## config.mk

```make
export PLATFORM = ihp-sg13g2
export DESIGN_NAME = rvfi_retire_comparator
export DESIGN_NICKNAME = d
export VERILOG_FILES = /design/src/rtl/rvfi_cmp_pkg.sv /design/src/rtl/rvfi_cmp_fifo.sv /design/src/rtl/rvfi_retire_comparator.sv
export SDC_FILE = /design/constraint.sdc
export NUM_CORES = 1
export LEC_CHECK = 0
export BUFFER_PORTS_ARGS = -buffer_cell sg13g2_buf_2
export CELL_PAD_IN_SITES_DETAIL_PLACEMENT = 0
export CELL_PAD_IN_SITES_GLOBAL_PLACEMENT = 1
export CORE_MARGIN = 22
export CORE_UTILIZATION = 55
export CTS_CLUSTER_SIZE = 7
export DETAILED_ROUTE_END_ITERATION = 8
export PLACE_DENSITY = 0.94
export SYNTH_ARGS = -nofsm -noshare
export SYNTH_HDL_FRONTEND = slang
export SYNTH_HIERARCHICAL = 1
export SYNTH_SLANG_ARGS = --single-unit
```

## constraint.sdc

```tcl
create_clock -name clk_i -period 4.28 [get_ports clk_i]
set_clock_uncertainty 0.15 [all_clocks]
set_input_delay 0.642 -clock clk_i [delete_from_list [all_inputs] [get_ports clk_i]]
set_output_delay 0.642 -clock clk_i [all_outputs]
set_load 0.02 [all_outputs]
```

## src/rtl/rvfi_cmp_pkg.sv

```systemverilog
// Shared types for the RVFI retirement comparator: the retirement entry,
// field-index constants for the mismatch mask, and the FSM state enum.
package rvfi_cmp_pkg;

  localparam int FLD_ORDER     = 0;
  localparam int FLD_INSN      = 1;
  localparam int FLD_PC_RDATA  = 2;
  localparam int FLD_PC_WDATA  = 3;
  localparam int FLD_RD1_ADDR  = 4;
  localparam int FLD_RD1_WDATA = 5;
  localparam int FLD_TRAP      = 6;
  localparam int FLD_INTR      = 7;
  localparam int NUM_FIELDS    = 8;

  typedef struct packed {
    logic [63:0] order;
    logic [31:0] insn;
    logic [31:0] pc_rdata;
    logic [31:0] pc_wdata;
    logic [4:0]  rd1_addr;
    logic [31:0] rd1_wdata;
    logic        trap;
    logic        intr;
  } retire_entry_t;

  typedef enum logic {
    ST_RUN     = 1'b0,
    ST_STOPPED = 1'b1
  } cmp_state_e;

  // Per-field difference mask; writes to x0 carry no architectural data,
  // so their write data is only compared when both sides target a real register.
  function automatic logic [NUM_FIELDS-1:0] compare_entries(input retire_entry_t dut_e,
                                                            input retire_entry_t ref_e);
    logic [NUM_FIELDS-1:0] diff;
    diff                = '0;
    diff[FLD_ORDER]     = (dut_e.order    != ref_e.order);
    diff[FLD_INSN]      = (dut_e.insn     != ref_e.insn);
    diff[FLD_PC_RDATA]  = (dut_e.pc_rdata != ref_e.pc_rdata);
    diff[FLD_PC_WDATA]  = (dut_e.pc_wdata != ref_e.pc_wdata);
    diff[FLD_RD1_ADDR]  = (dut_e.rd1_addr != ref_e.rd1_addr);
    diff[FLD_RD1_WDATA] = (dut_e.rd1_addr != 5'd0) && (ref_e.rd1_addr != 5'd0) &&
                          (dut_e.rd1_wdata != ref_e.rd1_wdata);
    diff[FLD_TRAP]      = (dut_e.trap     != ref_e.trap);
    diff[FLD_INTR]      = (dut_e.intr     != ref_e.intr);
    return diff;
  endfunction

endpackage

```

## src/rtl/rvfi_cmp_fifo.sv

```systemverilog
// Power-of-two FIFO holding DUT retirements until the reference model catches up.
// Simultaneous push and pop are both honoured, including when full.
module rvfi_cmp_fifo
  import rvfi_cmp_pkg::*;
#(
  parameter int DEPTH = 4
) (
  input  logic                   clk_i,
  input  logic                   rst_ni,
  input  logic                   push_i,
  input  retire_entry_t          wdata_i,
  input  logic                   pop_i,
  output retire_entry_t          rdata_o,
  output logic                   full_o,
  output logic                   empty_o,
  output logic [$clog2(DEPTH):0] count_o
);

  localparam int PTR_W = $clog2(DEPTH);
  localparam int CNT_W = PTR_W + 1;

  retire_entry_t    mem_q [DEPTH];
  logic [PTR_W-1:0] wr_ptr_q, wr_ptr_d;
  logic [PTR_W-1:0] rd_ptr_q, rd_ptr_d;
  logic [CNT_W-1:0] count_q, count_d;
  logic             push_ok;
  logic             pop_ok;

  assign full_o  = (count_q == CNT_W'(DEPTH));
  assign empty_o = (count_q == '0);
  assign count_o = count_q;
  assign rdata_o = mem_q[rd_ptr_q];

  // A full FIFO still takes a push when the head leaves in the same cycle.
  assign pop_ok  = pop_i && !empty_o;
  assign push_ok = push_i && (!full_o || pop_ok);

  // NOTE: every signal assigned here gets a default first, so no path leaves it
  // unassigned and no latch is inferred.
  always_comb begin
    wr_ptr_d = wr_ptr_q;
    rd_ptr_d = rd_ptr_q;
    count_d  = count_q;
    if (push_ok) wr_ptr_d = wr_ptr_q + PTR_W'(1);
    if (pop_ok)  rd_ptr_d = rd_ptr_q + PTR_W'(1);
    case ({push_ok, pop_ok})
      2'b10:   count_d = count_q + CNT_W'(1);
      2'b01:   count_d = count_q - CNT_W'(1);
      default: count_d = count_q;
    endcase
  end

  // NOTE: state flops use non-blocking assignments so every flop samples the
  // pre-edge value of its inputs regardless of process ordering.
  always_ff @(posedge clk_i or negedge rst_ni) begin
    if (!rst_ni) begin
      wr_ptr_q <= '0;
      rd_ptr_q <= '0;
      count_q  <= '0;
    end else begin
      wr_ptr_q <= wr_ptr_d;
      rd_ptr_q <= rd_ptr_d;
      count_q  <= count_d;
    end
  end

  // NOTE: storage is deliberately not reset; the count gates every read, so
  // stale contents are never observed and the array maps onto plain RAM.
  always_ff @(posedge clk_i) begin
    if (push_ok) mem_q[wr_ptr_q] <= wdata_i;
  end

endmodule

```

## src/rtl/rvfi_retire_comparator.sv

```systemverilog
// Compares DUT retirements against a reference model in order, reporting
// per-field mismatches, pass/fail counts and sticky health flags.
module rvfi_retire_comparator
  import rvfi_cmp_pkg::*;
#(
  parameter int DEPTH            = 4,
  parameter int TIMEOUT          = 16,
  parameter bit STOP_ON_MISMATCH = 1'b1
) (
  input  logic        clk_i,
  input  logic        rst_ni,
  input  logic        dut_valid_i,
  input  logic [63:0] dut_order_i,
  input  logic [31:0] dut_insn_i,
  input  logic [31:0] dut_pc_rdata_i,
  input  logic [31:0] dut_pc_wdata_i,
  input  logic [4:0]  dut_rd1_addr_i,
  input  logic [31:0] dut_rd1_wdata_i,
  input  logic        dut_trap_i,
  input  logic        dut_intr_i,
  input  logic        ref_valid_i,
  input  logic [63:0] ref_order_i,
  input  logic [31:0] ref_insn_i,
  input  logic [31:0] ref_pc_rdata_i,
  input  logic [31:0] ref_pc_wdata_i,
  input  logic [4:0]  ref_rd1_addr_i,
  input  logic [31:0] ref_rd1_wdata_i,
  input  logic        ref_trap_i,
  input  logic        ref_intr_i,
  output logic        mismatch_o,
  output logic [7:0]  mismatch_fields_o,
  output logic [31:0] match_cnt_o,
  output logic [15:0] mismatch_cnt_o,
  output logic        overflow_o,
  output logic        underflow_o,
  output logic        timeout_o,
  output logic        stopped_o
);

  localparam int CNT_W = $clog2(DEPTH) + 1;
  localparam int TMR_W = $clog2(TIMEOUT + 1);

  retire_entry_t    dut_entry;
  retire_entry_t    ref_entry;
  retire_entry_t    fifo_head;
  logic             fifo_full;
  logic             fifo_empty;
  logic [CNT_W-1:0] fifo_cnt;
  logic             push_en;
  logic             pop_en;
  logic [NUM_FIELDS-1:0] cmp_diff;

  cmp_state_e            state_q, state_d;
  logic                  mismatch_q, mismatch_d;
  logic [NUM_FIELDS-1:0] fields_q, fields_d;
  logic [31:0]           match_cnt_q, match_cnt_d;
  logic [15:0]           mismatch_cnt_q, mismatch_cnt_d;
  logic                  overflow_q, overflow_d;
  logic                  underflow_q, underflow_d;
  logic                  timeout_q, timeout_d;
  logic [TMR_W-1:0]      tmr_q, tmr_d;

  assign dut_entry = '{order: dut_order_i, insn: dut_insn_i, pc_rdata: dut_pc_rdata_i,
                       pc_wdata: dut_pc_wdata_i, rd1_addr: dut_rd1_addr_i,
                       rd1_wdata: dut_rd1_wdata_i, trap: dut_trap_i, intr: dut_intr_i};
  assign ref_entry = '{order: ref_order_i, insn: ref_insn_i, pc_rdata: ref_pc_rdata_i,
                       pc_wdata: ref_pc_wdata_i, rd1_addr: ref_rd1_addr_i,
                       rd1_wdata: ref_rd1_wdata_i, trap: ref_trap_i, intr: ref_intr_i};

  rvfi_cmp_fifo #(
    .DEPTH (DEPTH)
  ) u_fifo (
    .clk_i   (clk_i),
    .rst_ni  (rst_ni),
    .push_i  (push_en),
    .wdata_i (dut_entry),
    .pop_i   (pop_en),
    .rdata_o (fifo_head),
    .full_o  (fifo_full),
    .empty_o (fifo_empty),
    .count_o (fifo_cnt)
  );

  assign cmp_diff = compare_entries(fifo_head, ref_entry);

  always_comb begin
    state_d        = state_q;
    mismatch_d     = 1'b0;
    fields_d       = fields_q;
    match_cnt_d    = match_cnt_q;
    mismatch_cnt_d = mismatch_cnt_q;
    overflow_d     = overflow_q;
    underflow_d    = underflow_q;
    timeout_d      = timeout_q;
    tmr_d          = tmr_q;
    push_en        = 1'b0;
    pop_en         = 1'b0;

    // STOPPED freezes everything; only reset leaves it.
    if (state_q == ST_RUN) begin
      push_en = dut_valid_i;
      pop_en  = ref_valid_i && !fifo_empty;

      if (ref_valid_i && fifo_empty)              underflow_d = 1'b1;
      if (dut_valid_i && fifo_full && !pop_en)    overflow_d  = 1'b1;

      if (pop_en) begin
        if (|cmp_diff) begin
          mismatch_d = 1'b1;
          fields_d   = cmp_diff;
          if (mismatch_cnt_q != 16'hFFFF) mismatch_cnt_d = mismatch_cnt_q + 16'd1;
          if (STOP_ON_MISMATCH) state_d = ST_STOPPED;
        end else begin
          match_cnt_d = match_cnt_q + 32'd1;
        end
      end

      // Measures how long the head has waited for its reference retirement.
      if (pop_en || fifo_cnt == '0) begin
        tmr_d = '0;
      end else if (tmr_q != TMR_W'(TIMEOUT)) begin
        tmr_d = tmr_q + TMR_W'(1);
      end
      if (tmr_d == TMR_W'(TIMEOUT)) timeout_d = 1'b1;
    end
  end

  always_ff @(posedge clk_i or negedge rst_ni) begin
    if (!rst_ni) begin
      state_q        <= ST_RUN;
      mismatch_q     <= 1'b0;
      fields_q       <= '0;
      match_cnt_q    <= '0;
      mismatch_cnt_q <= '0;
      overflow_q     <= 1'b0;
      underflow_q    <= 1'b0;
      timeout_q      <= 1'b0;
      tmr_q          <= '0;
    end else begin
      state_q        <= state_d;
      mismatch_q     <= mismatch_d;
      fields_q       <= fields_d;
      match_cnt_q    <= match_cnt_d;
      mismatch_cnt_q <= mismatch_cnt_d;
      overflow_q     <= overflow_d;
      underflow_q    <= underflow_d;
      timeout_q      <= timeout_d;
      tmr_q          <= tmr_d;
    end
  end

  assign mismatch_o        = mismatch_q;
  assign mismatch_fields_o = fields_q;
  assign match_cnt_o       = match_cnt_q;
  assign mismatch_cnt_o    = mismatch_cnt_q;
  assign overflow_o        = overflow_q;
  assign underflow_o       = underflow_q;
  assign timeout_o         = timeout_q;
  assign stopped_o         = (state_q == ST_STOPPED);

endmodule

```

Word-level counts from Yosys, hierarchy flattened

Memory sizes are Yosys's and may differ from the RTL's.
Cells that the tools add are included.

Memories kept: 1
Memory bits (writable): 796
Input port bits: 402
Word-level logic and storage cells: 72
Flip-flop bits (word level): 73

Memories:

| memory       | words | width | read ports | clocked after memory_dff | wr ports | RTL line            | RTL |
|---|---|---|---|---|---|---|---|
| u_fifo.mem_q | 4     | 199   | 1          | 0                        | 1        | rvfi_cmp_fifo.sv:22 | `retire_entry_t mem_q [DEPTH];` |

Bitwise operators: 2
Add/sub/neg operators: 7
Mux-type cells: 12
Eq/ne operators: 14
Reduce and logical (&&, ||, !) cells: 24

Operators by type and width:

| operator              | count |
|---|---|
| $ne 32x32->1          | 4 |
| $ne 64x64->1          | 1 |
| $add 32x1->32 const B | 1 |
| $add 16x1->16 const B | 1 |
| $ne 16x16->1 const B  | 1 |
| $mux 5                | 3 |
| $reduce_bool 5->1     | 2 |
| $logic_and 1x1->1     | 8 |
| $mux 1                | 8 |
| $reduce_or 8->1       | 1 |
| $pmux 3 s2            | 1 |
| $reduce_and 2->1      | 3 |
| $reduce_and 3->1      | 2 |
| $add 5x1->5 const B   | 1 |
| $eq 5x5->1 const B    | 1 |
| $ne 5x5->1            | 1 |
| $ne 5x5->1 const B    | 1 |
| $add 2x1->2 const B   | 2 |
| $reduce_and 4->1      | 1 |
| $add 3x1->3 const B   | 1 |
| $eq 3x3->1 const B    | 1 |
| $logic_not 1->1       | 3 |
| $logic_not 3->1       | 1 |
| $sub 3x1->3 const B   | 1 |
| 6 further kinds       | 9 |

Logic depth before layout (Yosys ltp)

Gate-level depths: netlist (run 1).

Depth after elaboration: 9
Mapped depth: 14

Modules after synthesis

Netlist (run 1), hierarchy kept.

By module, submodules not included:

| module                 | seq. area each (sq um) | cells an instance | instances | area an instance (sq um) |
|---|---|---|---|---|
| rvfi_cmp_fifo          | 39338.0                | 1983              | 1         | 65839.1 |
| rvfi_retire_comparator | 3233.3                 | 563               | 1         | 9476.6 |

Worst setup path after synthesis (run 1)

No wires, ideal clock.

Path kind: reg-to-reg
Start: register u_fifo.rd_ptr_q[0]
End: register match_cnt_q[10], in the netlist match_cnt_o[10]
Cell stages (with the launch flop): 13
Data arrival time: 2.136 ns
Setup time: 0.125 ns
Path buffers: 4
Setup slack: 1.869 ns
Path through: dfrbpq_1 -> buf_2 -> buf_2 -> buf_2 -> mux4_1 -> xnor2_1 -> nand4_1 -> nor4_2 -> nand4_1 -> nor4_2 -> buf_8 -> nand4_1 -> xnor2_1

RTL lines:

| element                  | RTL line                      | RTL |
|---|---|---|
| start: declaration       | rvfi_cmp_fifo.sv:24           | `logic [PTR_W-1:0] rd_ptr_q, rd_ptr_d;` |
| start signal: assignment | rvfi_cmp_fifo.sv:62           | `rd_ptr_q <= rd_ptr_d;` |
| end signal: assignment   | rvfi_retire_comparator.sv:143 | `match_cnt_q <= match_cnt_d;` |
| end: declaration         | rvfi_retire_comparator.sv:56  | `logic [31:0] match_cnt_q, match_cnt_d;` |

==> results.json, run 1 <==
{
  "path_common_cell": "buf_1",
  "fin_crit_ns": 3.62,
  "gr-usage-all-layers_pct": 10.8,
  "dr.first_iter.drc_count": 940,
  "drc": 0,
  "wirelength_um": 146000,
  "outcome": "finished with violations",
  "clock_latency_ns": 0.40,
  "fmax_mhz": 276,
  "globalRouteOverflowTotal": 0,
  "place_congestion": 0.571,
  "violations": "max-fanout violations",
  "grt_max_degree": 17,
  "grt_pass1_vias": 26800,
  "metal4_length_um": 1270,
  "path_buf_inv": 5,
  "period_share_pct": 84.6,
  "ioPinCount": 463,
  "htreeDepth": 5,
  "synth_area_um2": 75300,
  "crit_chain": "buf_4 -> buf_1 -> buf_1 -> mux4_1 -> xnor2_1 -> nand4_1 -> nor4_1 -> a221oi_1 -> nor4_1 -> buf_1 -> buf_1 -> nor3_1 -> mux2_1",
  "p_leak_uw": 3.50,
  "drv_fanout": 1,
  "core_area_um2": 136000,
  "rsz0062_at_grt": "no",
  "worstSetupStartpointType": "flip-flop",
  "layout_common_cells": "dfrbpq_1, mux2_1, tiehi",
  "grt_pass1_wl_um": 213000,
  "peakVddDrop_mv": 4.58,
  "slowest_stage": "nor4_1",
  "syn-instance-count": 2546,
  "dieArea_um2": 171000,
  "fp.dieH_um": 414,
  "timing.final.ws_setup_ns": 0.657,
  "cts_hold_buf": 0,
  "initial_utilization_pct": 55.6,
  "cp_slowest_stage_delay_ns": 0.41,
  "syn_avg_cell_area_um2": 29.6,
  "hold_class": "flip-flop to flip-flop",
  "final_area_um2": 91200,
  "maxCapViolCount": 0,
  "final_cells": 4078,
  "place_worst_setup_slack_ns": 0.609,
  "row_count": 97,
  "cts_sinks": 869,
  "relSlewSlack_pct": 79.2,
  "ant_nets": 0,
  "post-place-cells": 3898,
  "setup_violations": 0,
  "final_nets": 4476,
  "hold_ws_ns": 0.141,
  "crit_family": "buffers and inverters",
  "final_hold_viol_count": 0,
  "first_pass_iters": 4,
  "port_buffers": 462,
  "layout_commonest_cell": "dfrbpq_1",
  "tightest_slew_ns": 0.520,
  "cts_buffers": 174,
  "place_hpwl_um": 113000,
  "cts-resized-gates": 0,
  "clockRootBuffer": "buf_16",
  "clkTransAtPathRegs_ns": 0.02,
  "endpoint_kind": "flip-flop",
  "post_cts.repair.setup_buffers": 0,
  "antenna_found_initial": 1,
  "p_per_area_nw_per_um2": 224,
  "synth_cell_types": 40,
  "cts_tree": "built",
  "synth-main-ff-cell": "dfrbpq_1",
  "slew_violations": 0,
  "worstSetupPathType": "flip-flop to flip-flop",
  "synth_sequential_area_ratio_pct": 56.5,
  "syn2layout_area_growth_pct": 21.1,
  "clk_path_buf_depth": 4,
  "cp_max_fo": 8,
  "tns_ns": 0,
  "wl_metal2_um": 76400,
  "critPathRequiredTime_ns": 4.41,
  "synth-seq-cells": 869,
  "routed-wl-metal3_um": 68400,
  "routed_via_density": 5.86,
  "taps": 0,
  "dpl_cell_area_um2": 83100,
  "vias": 23900,
  "fp.dieW_um": 414,
  "critical_path_arrival_ns": 3.76,
  "wire_per_inst_um": 35.8,
  "drive_gt1_share_pct": 17.4,
  "yosysWarnings": 4
}
[metrics by stage]
| stage | total power (µW) | util (%) |
|---|---|---|
| 5_1_grt | 20900 | 67.3 |
| 2_1_floorplan | 11500 | - |
| 3_5_place_dp | 11800 | 61.3 |
| 6_report | 20400 | 67.3 |
| 3_3_place_gp | 11800 | 61.3 |
| 4_1_cts | 20500 | 67.3 |
[path summary, 6_finish.rpt]
kind                                                      from                             end  slack (ns)  depth (start not counted)
worst max-delay path            u_fifo/rd_ptr_q[1]$_DFFE_PN0P_  mismatch_cnt_o[12]$_DFFE_PN0P_        0.66                         13
worst min-delay path                    overflow_o$_DFFE_PN0P_          overflow_o$_DFFE_PN0P_        0.14                          1
worst max register to register  u_fifo/rd_ptr_q[1]$_DFFE_PN0P_  mismatch_cnt_o[12]$_DFFE_PN0P_        0.66                         13
worst min register to register          overflow_o$_DFFE_PN0P_          overflow_o$_DFFE_PN0P_        0.14                          1
max in group asynchronous                               rst_ni     match_cnt_o[17]$_DFFE_PN0P_        2.64                          5
min in group asynchronous                               rst_ni  mismatch_cnt_o[10]$_DFFE_PN0P_        0.33                          1
[cells by family after synthesis]
kind of cell	synth area share, %
compound gates	0.342
flops	56.5
other cells	0.00964
xor+xnor	4.78
mux	29.5
simple gates	3.15
buf+inv	5.74
[cell type report]
cell class / count / area [µm²]
multi-input cells: 1503 / 28400
fillers: 5615 / 44300
repair buffers: 717 / 6250
flip-flops and latches: 869 / 42600
clock buffers: 178 / 8070
clock inverters: 1 / 5.44
inverters: 13 / 79.8
diodes: 1 / 5.44
tie cells: 796 / 5780
[worst register-to-register path: stages (launching register included)]
cell      delay [ns]
dfrbpq_1        0.32
buf_4           0.22
buf_1           0.19
buf_1           0.27
mux4_1          0.21
xnor2_1         0.10
nand4_1         0.25
nor4_1          0.36
a221oi_1        0.34
nor4_1          0.41
buf_1           0.25
buf_1           0.21
nor3_1          0.09
mux2_1          0.14
[synthesized netlist by cell type, types with 11 or more instances]
library cell | count | area, µm²
xor2_1 | 13 | 189
buf_16 | 64 | 2900
and2_1 | 11 | 99.8
nand4_1 | 77 | 838
nor3_1 | 14 | 127
nand3_1 | 25 | 227
dfrbpq_1 | 869 | 42600
buf_8 | 35 | 826
xnor2_1 | 235 | 3410
mux2_1 | 805 | 14600
buf_1 | 29 | 210
buf_2 | 30 | 272
nor2_1 | 12 | 87.1
nand2_1 | 23 | 167
mux4_1 | 199 | 7580
o21ai_1 | 16 | 145
[state kept, by name, indices dropped and copies added (netlist names)]
register           count
u_fifo/count_o         3
mismatch_o             1
match_cnt_o           32
mismatch_fields_o      8
mismatch_cnt_o        16
u_fifo/rd_ptr_q        2
underflow_o            1
u_fifo/mem_q         796
u_fifo/wr_ptr_q        2
stopped_o              1
overflow_o             1
timeout_o              1
tmr_q                  5
[report_power, final]
group	switching [µW]	total [µW]	internal, µW
clock	2690	8740	6040
sequential	33.2	11100	11100
combinational	311	585	273
[per-layer routing]
metal	share of wire [%]	vias up	track usage [%]
Metal1	-	12600	-
Metal3	47	154	18.5
Metal2	52	11100	25.4
Metal5	0	-	0
Metal4	0.87	0	0.0733
(Power assumes the default switching activity.)
==> run 2: changes to the inputs <==
CORE_UTILIZATION = 51   (was 55)
PLACE_DENSITY = 0.88   (was 0.94)
clock period = 3.68 ns   (was 4.28 ns; I/O delays follow)
==> run 2 against run 1 <==
  * The flow still finishes with violations (max-fanout violations)
  * Sequential share of layout area is 0.15 points lower
  * Core utilization is 4.9 points lower
  * Largest power group unchanged
  * Largest cell class unchanged
  * Routed wire length is 0.14% higher
  * Register-to-register slack worse by 0.30 ns
  * Critical path type unchanged
  * Final cell count is 0.32% higher
  * Critical path depth is 1 lower
==> results.json, run 2 (synthesis results as in run 1) <==
{
  "grt_pass1_vias": 26900,
  "core_area_um2": 147000,
  "num_antenna_cells": 0,
  "wirelength_um": 146000,
  "dpl_cell_area_um2": 83400,
  "htreeDepth": 5,
  "final_hold_viol_count": 0,
  "antenna_found_initial": 1,
  "drive_gt1_share_pct": 18.2,
  "cp_max_fo": 8,
  "grt_pass1_wl_um": 214000,
  "layout_common_cells": "dfrbpq_1, mux2_1, tiehi",
  "dieArea_um2": 183000,
  "grt_max_degree": 17,
  "routed_via_density": 5.79,
  "worstSetupPathType": "flip-flop to flip-flop",
  "fp.dieH_um": 428,
  "cts_tree": "built",
  "layout_commonest_cell": "dfrbpq_1",
  "relSlewSlack_pct": 75.8,
  "rsz0062_at_grt": "no",
  "slowest_stage": "nand4_1",
  "worstSetupStartpointType": "flip-flop",
  "outcome": "finished with violations",
  "cp_slowest_stage_delay_ns": 0.45,
  "critical_path_arrival_ns": 3.45,
  "critPathRequiredTime_ns": 3.81,
  "clockRootBuffer": "buf_16",
  "grt.metal2_usage_pct": 23.8,
  "drc": 0,
  "top_register": "u_fifo/mem_q",
  "cts_sinks": 869,
  "syn2layout_area_growth_pct": 21.5,
  "dr.first_iter.drc_count": 949,
  "grt_use_metal3_pct": 17.4,
  "crit_chain": "buf_8 -> buf_4 -> mux4_1 -> xnor2_1 -> nand4_1 -> nor4_1 -> nand4_1 -> nor4_2 -> buf_2 -> buf_1 -> nand4_1 -> xnor2_1",
  "gr-usage-all-layers_pct": 10.2,
  "ioPinCount": 463,
  "setup_violations": 0,
  "cts_buffers": 174,
  "endpoint_kind": "flip-flop",
  "p_comb_share_pct": 2.8,
  "metal4_usage_pct": 0.0159,
  "path_common_cell": "nand4_1",
  "fmax_mhz": 301,
  "place_hpwl_um": 115000,
  "vias": 23700,
  "maxCapViolCount": 0,
  "initial_utilization_pct": 51.4,
  "ant_nets": 0,
  "internal_power_uw": 20200,
  "swShare_pct": 14.7,
  "post-place-cells": 3912,
  "tns_ns": 0,
  "slew_violations": 0,
  "final_cells": 4091,
  "tightest_slew_ns": 0.607,
  "globalRouteOverflowTotal": 0,
  "period_share_pct": 90.4,
  "final_nets": 4490,
  "switchingPower_uw": 3500,
  "place_congestion": 0.562,
  "pwr-share-seq_pct": 54.5,
  "wire_per_inst_um": 35.8,
  "clkTransAtPathRegs_ns": 0.02,
  "p_per_area_nw_per_um2": 260,
  "taps": 0,
  "clk_path_buf_depth": 4,
  "fill_cells": 6638,
  "fin_crit_ns": 3.33,
  "p_leak_uw": 4.15,
  "fp.dieW_um": 428,
  "violations": "max-fanout violations",
  "drv_fanout": 1,
  "first_pass_iters": 4,
  "clkPwrFrac_pct": 42.7,
  "peakVddDrop_mv": 4.27,
  "clock_latency_ns": 0.40,
  "final_area_um2": 91500,
  "largest_reg_flops": 796,
  "port_buffers": 462,
  "gr-max-usage-layer": "Metal2",
  "fin_util_pct": 62.4,
  "hold_ws_ns": 0.141,
  "row_count": 101,
  "hold_class": "flip-flop to flip-flop"
}
==> run 2: cell count changes in the layout (fill, tap and decap cells not counted) <==
cell and delta:
dfrbpq_1 -1, buf_1 -19, buf_4 +4, dfrbpq_2 +1, antennanp -1, buf_2 +21
buf_8 +8
==> run 2: critical path, delay by kind of cell, from the launching register on <==
| kind | cells | cell delay, ns |
|---|---|---|
| muxes | 1 | 0.27 |
| DFF | 1 | 0.28 |
| buffers and inverters | 4 | 0.69 |
| xor gates and xnor gates | 2 | 0.30 |
| and+or+nand+nor | 5 | 1.50 |
==> run 2: repair_timing <==
item                                    in CTS  in global routing
hold buffers                                 0                  0
hold endpoints to repair                     0                  0
resized for setup                            0                  1
endpoints found under the setup margin       0                  4
setup buffers                                0                  0
==> run 2: metrics by stage <==
step           setup slack, ns  power [µW]
2_1_floorplan             1.27       13400
3_3_place_gp             0.199       13700
3_5_place_dp             0.163       13700
4_1_cts                  0.183       23800
5_1_grt                 0.0193       24200
6_report                 0.355       23700
==> run 2: area by class of cell <==
| class | count | area (µm²) | share of cell area (%) |
|---|---|---|---|
| clock buffer | 178 | 8070 | 8.83 |
| clock inverter | 1 | 5.44 | 0.00595 |
| inverter | 13 | 79.8 | 0.0873 |
| multi-input combinational | 1503 | 28400 | 31.1 |
| sequential | 869 | 42600 | 46.5 |
| tie | 796 | 5780 | 6.32 |
| timing repair buffer | 731 | 6550 | 7.16 |
==> run 2: worst paths after layout <==
kind | endpoint | start | slack [ns] | cells after the start
setup / recovery | match_cnt_o[7]$_DFFE_PN0P_ | u_fifo/rd_ptr_q[0]$_DFFE_PN0P_ | 0.35 | 12
hold / removal | match_cnt_o[23]$_DFFE_PN0P_ | match_cnt_o[23]$_DFFE_PN0P_ | 0.14 | 1
setup reg to reg | match_cnt_o[7]$_DFFE_PN0P_ | u_fifo/rd_ptr_q[0]$_DFFE_PN0P_ | 0.35 | 12
hold reg to reg | match_cnt_o[23]$_DFFE_PN0P_ | match_cnt_o[23]$_DFFE_PN0P_ | 0.14 | 1
max in group asynchronous | u_fifo/rd_ptr_q[0]$_DFFE_PN0P_ | rst_ni | 2.38 | 4
min in group asynchronous | match_cnt_o[10]$_DFFE_PN0P_ | rst_ni | 0.23 | 1
==> run 2: layer usage <==
metal	wire length, µm	up-vias
Metal1	-	12600
Metal2	76800	10900
Metal3	68400	155
Metal4	1040	2
Metal5	14	-
==> run 2: power by group through the flow <==
stage	clock (µW)	combinational [µW]	sequential, µW
after floorplan	0	345	13000
after global placement	0	656	13000
after detailed placement	0	659	13000
after CTS	10200	664	12900
after global routing	10600	744	12900
final	10100	675	12900
==> run 3: changes to the inputs <==
--- a/config.mk
+++ b/config.mk
@@ -14,4 +14,5 @@
 export DETAILED_ROUTE_END_ITERATION = 8
 export PLACE_DENSITY = 0.88
+export REMOVE_ABC_BUFFERS = 1
 export SYNTH_ARGS = -nofsm -noshare
 export SYNTH_HDL_FRONTEND = slang
--- a/constraint.sdc
+++ b/constraint.sdc
@@ -3,3 +3,3 @@
 set_input_delay 0.552 -clock clk_i [delete_from_list [all_inputs] [get_ports clk_i]]
 set_output_delay 0.552 -clock clk_i [all_outputs]
-set_load 0.02 [all_outputs]
+set_load 0.1 [all_outputs]
==> run 3 against run 2 <==
  * The run still ends with max-fanout violations unresolved
  * Core utilization fell by 0.12 points
  * Design area fell by 0.19%
  * Combinational power decreased by 3.6%
  * Fmax grew 0.15%
  * Power barely moved
  * Sequential share of layout area up 0.091 points
  * Die area stayed put
  * Critical path type unchanged
  * Critical endpoint is now match_cnt_o[6]$_DFFE_PN0P_
  * Highest routed layer unchanged
==> results.json, run 3 (synthesis results as in run 1) <==
{
  "outcome": "finished with violations",
  "violations": "max-fanout violations",
  "core_area_um2": 147000,
  "holdPathStages": 1,
  "drv_fanout": 1,
  "largest_reg_flops": 796,
  "port_buffers": 462,
  "clkPwrFrac_pct": 42.8,
  "internal_power_uw": 20200,
  "cts_sinks": 869,
  "place_congestion": 0.562,
  "htreeDepth": 5,
  "slew_violations": 0,
  "dr.first_iter.drc_count": 832,
  "endpoint_kind": "flip-flop",
  "hold_ws_ns": 0.134,
  "antenna_found_initial": 0,
  "swShare_pct": 14.7,
  "wire_per_inst_um": 34.1,
  "metal4_length_um": 788,
  "rsz0062_at_grt": "no",
  "syn2layout_area_growth_pct": 21.2,
  "cp_slowest_stage_delay_ns": 0.32,
  "clock_latency_ns": 0.39,
  "gr-usage-all-layers_pct": 9.66,
  "crit_family": "buffers and inverters",
  "layout_commonest_cell": "dfrbpq_1",
  "clockRootBuffer": "buf_16",
  "ant_nets": 0,
  "hold_end": "timeout_o$_DFFE_PN0P_",
  "cp_max_fo": 8,
  "peakVddDrop_mv": 4.90,
  "maxCapViolCount": 0,
  "drive_gt1_share_pct": 17.8,
  "final_hold_viol_count": 0,
  "fp.dieH_um": 428,
  "path_buf_inv": 6,
  "cts_buffers": 174,
  "fmax_mhz": 301,
  "clk_path_buf_depth": 4,
  "relSlewSlack_pct": 80.4,
  "critical_path_arrival_ns": 3.43,
  "num_antenna_cells": 0,
  "ioPinCount": 463,
  "slowest_stage": "nor4_2",
  "place_hpwl_um": 108000,
  "grt_max_degree": 17,
  "first_pass_iters": 6,
  "switchingPower_uw": 3490,
  "p_per_area_nw_per_um2": 260,
  "routed-wl-metal3_um": 65400,
  "dpl_cell_area_um2": 83200,
  "period_share_pct": 90.2,
  "wl_metal2_um": 73000,
  "grt_pass1_vias": 26800,
  "worstSetupStartpointType": "flip-flop",
  "worstSetupPathType": "flip-flop to flip-flop",
  "dieArea_um2": 183000,
  "drc": 0,
  "final_area_um2": 91300,
  "clkTransAtPathRegs_ns": 0.03,
  "reg2reg_depth": 14,
  "fin_crit_ns": 3.32,
  "r2r-end": "match_cnt_o[6]$_DFFE_PN0P_",
  "fp.dieW_um": 428,
  "wirelength_um": 139000,
  "ff2ff_setup_slack_ns": 0.36,
  "timing.rr.start": "u_fifo/rd_ptr_q[0]$_DFFE_PN0P_",
  "vias": 23300,
  "hold_class": "flip-flop to flip-flop",
  "p_comb_share_pct": 2.7,
  "crit_chain": "buf_4 -> buf_1 -> buf_2 -> mux4_1 -> xnor2_1 -> nand4_1 -> nor4_2 -> nand4_1 -> buf_1 -> nor4_2 -> buf_8 -> buf_2 -> nand3_1 -> xnor2_1",
  "grt_pass1_wl_um": 207000,
  "p_leak_uw": 4.15,
  "hold_start": "timeout_o$_DFFE_PN0P_",
  "post_cts.repair.setup_buffers": 0,
  "top_register": "u_fifo/mem_q",
  "routed_via_density": 5.71,
  "pwr-share-seq_pct": 54.5,
  "initial_utilization_pct": 51.4,
  "final_nets": 4482,
  "tightest_slew_ns": 0.491,
  "row_count": 101,
  "globalRouteOverflowTotal": 0,
  "taps": 0,
  "cts_tree": "built",
  "critPathRequiredTime_ns": 3.79,
  "layout_common_cells": "dfrbpq_1, mux2_1, tiehi",
  "setup_violations": 0
}
[run 3: cell types whose count changed in the layout (fill, tap and decap cells not counted), sizes merged]
| cell | change |
|---|---|
| buf | -8 |
[run 3: through the flow]
step,utilization [%],total power [µW],setup slack (ns),setup TNS [ns],instances
after global placement,56.8,13700,0.143,0,3904
after global routing,62.3,24200,0.114,0,4083
after CTS,62.3,23800,0.0988,0,4083
after detailed placement,56.8,13700,0.112,0,3904
after floorplan,-,13400,-5.15,-1435.30,3181
final,62.3,23700,0.360,0,4083
[run 3: worst max path at each step]
stage | endpoint | startpoint | slack (ns) | depth (start not counted)
after floorplan | mismatch_fields_o[0]$_DFFE_PN0P_ | u_fifo/rd_ptr_q[0]$_DFFE_PN0P_ | -5.15 | 8
after CTS | match_cnt_o[22]$_DFFE_PN0P_ | u_fifo/rd_ptr_q[0]$_DFFE_PN0P_ | 0.1 | 14
after global routing | match_cnt_o[6]$_DFFE_PN0P_ | u_fifo/rd_ptr_q[0]$_DFFE_PN0P_ | 0.11 | 14
after global placement | match_cnt_o[10]$_DFFE_PN0P_ | u_fifo/rd_ptr_q[0]$_DFFE_PN0P_ | 0.14 | 14
final | match_cnt_o[6]$_DFFE_PN0P_ | u_fifo/rd_ptr_q[0]$_DFFE_PN0P_ | 0.36 | 14
after detailed placement | match_cnt_o[17]$_DFFE_PN0P_ | u_fifo/rd_ptr_q[0]$_DFFE_PN0P_ | 0.11 | 14
[run 3: cell type report]
class / count / area [µm²]
fillers: 6623 / 55300
flip-flops and latches: 869 / 42600
multi-input cells: 1503 / 28400
clock buffers: 178 / 8070
repair buffers: 723 / 6370
tie cells: 796 / 5780
inverters: 13 / 79.8
clock inverters: 1 / 5.44
[run 3: repair_timing]
| item | CTS | global route |
|---|---|---|
| hold buffers | 0 | 0 |
| resized for setup | 0 | 1 |
| setup endpoints to repair | 0 | 30 |
| endpoints found under the hold margin | 0 | 0 |
[run 3: per-layer routing]
layer	GRT usage (%)	share of wire [%]	vias up
Metal1	-	-	12600
Metal2	22.4	52	10500
Metal3	16.7	47	141
Metal4	0	0.57	6
Metal5	0	0.082	-
[run 3: power groups by stage]
stage                     combinational (µW)  clock [µW]  sequential (µW)
after global placement                   629           0            13000
after floorplan                          344           0            13000
after CTS                                639       10200            12900
after detailed placement                 634           0            13000
after global routing                     718       10600            12900
final                                    651       10200            12900
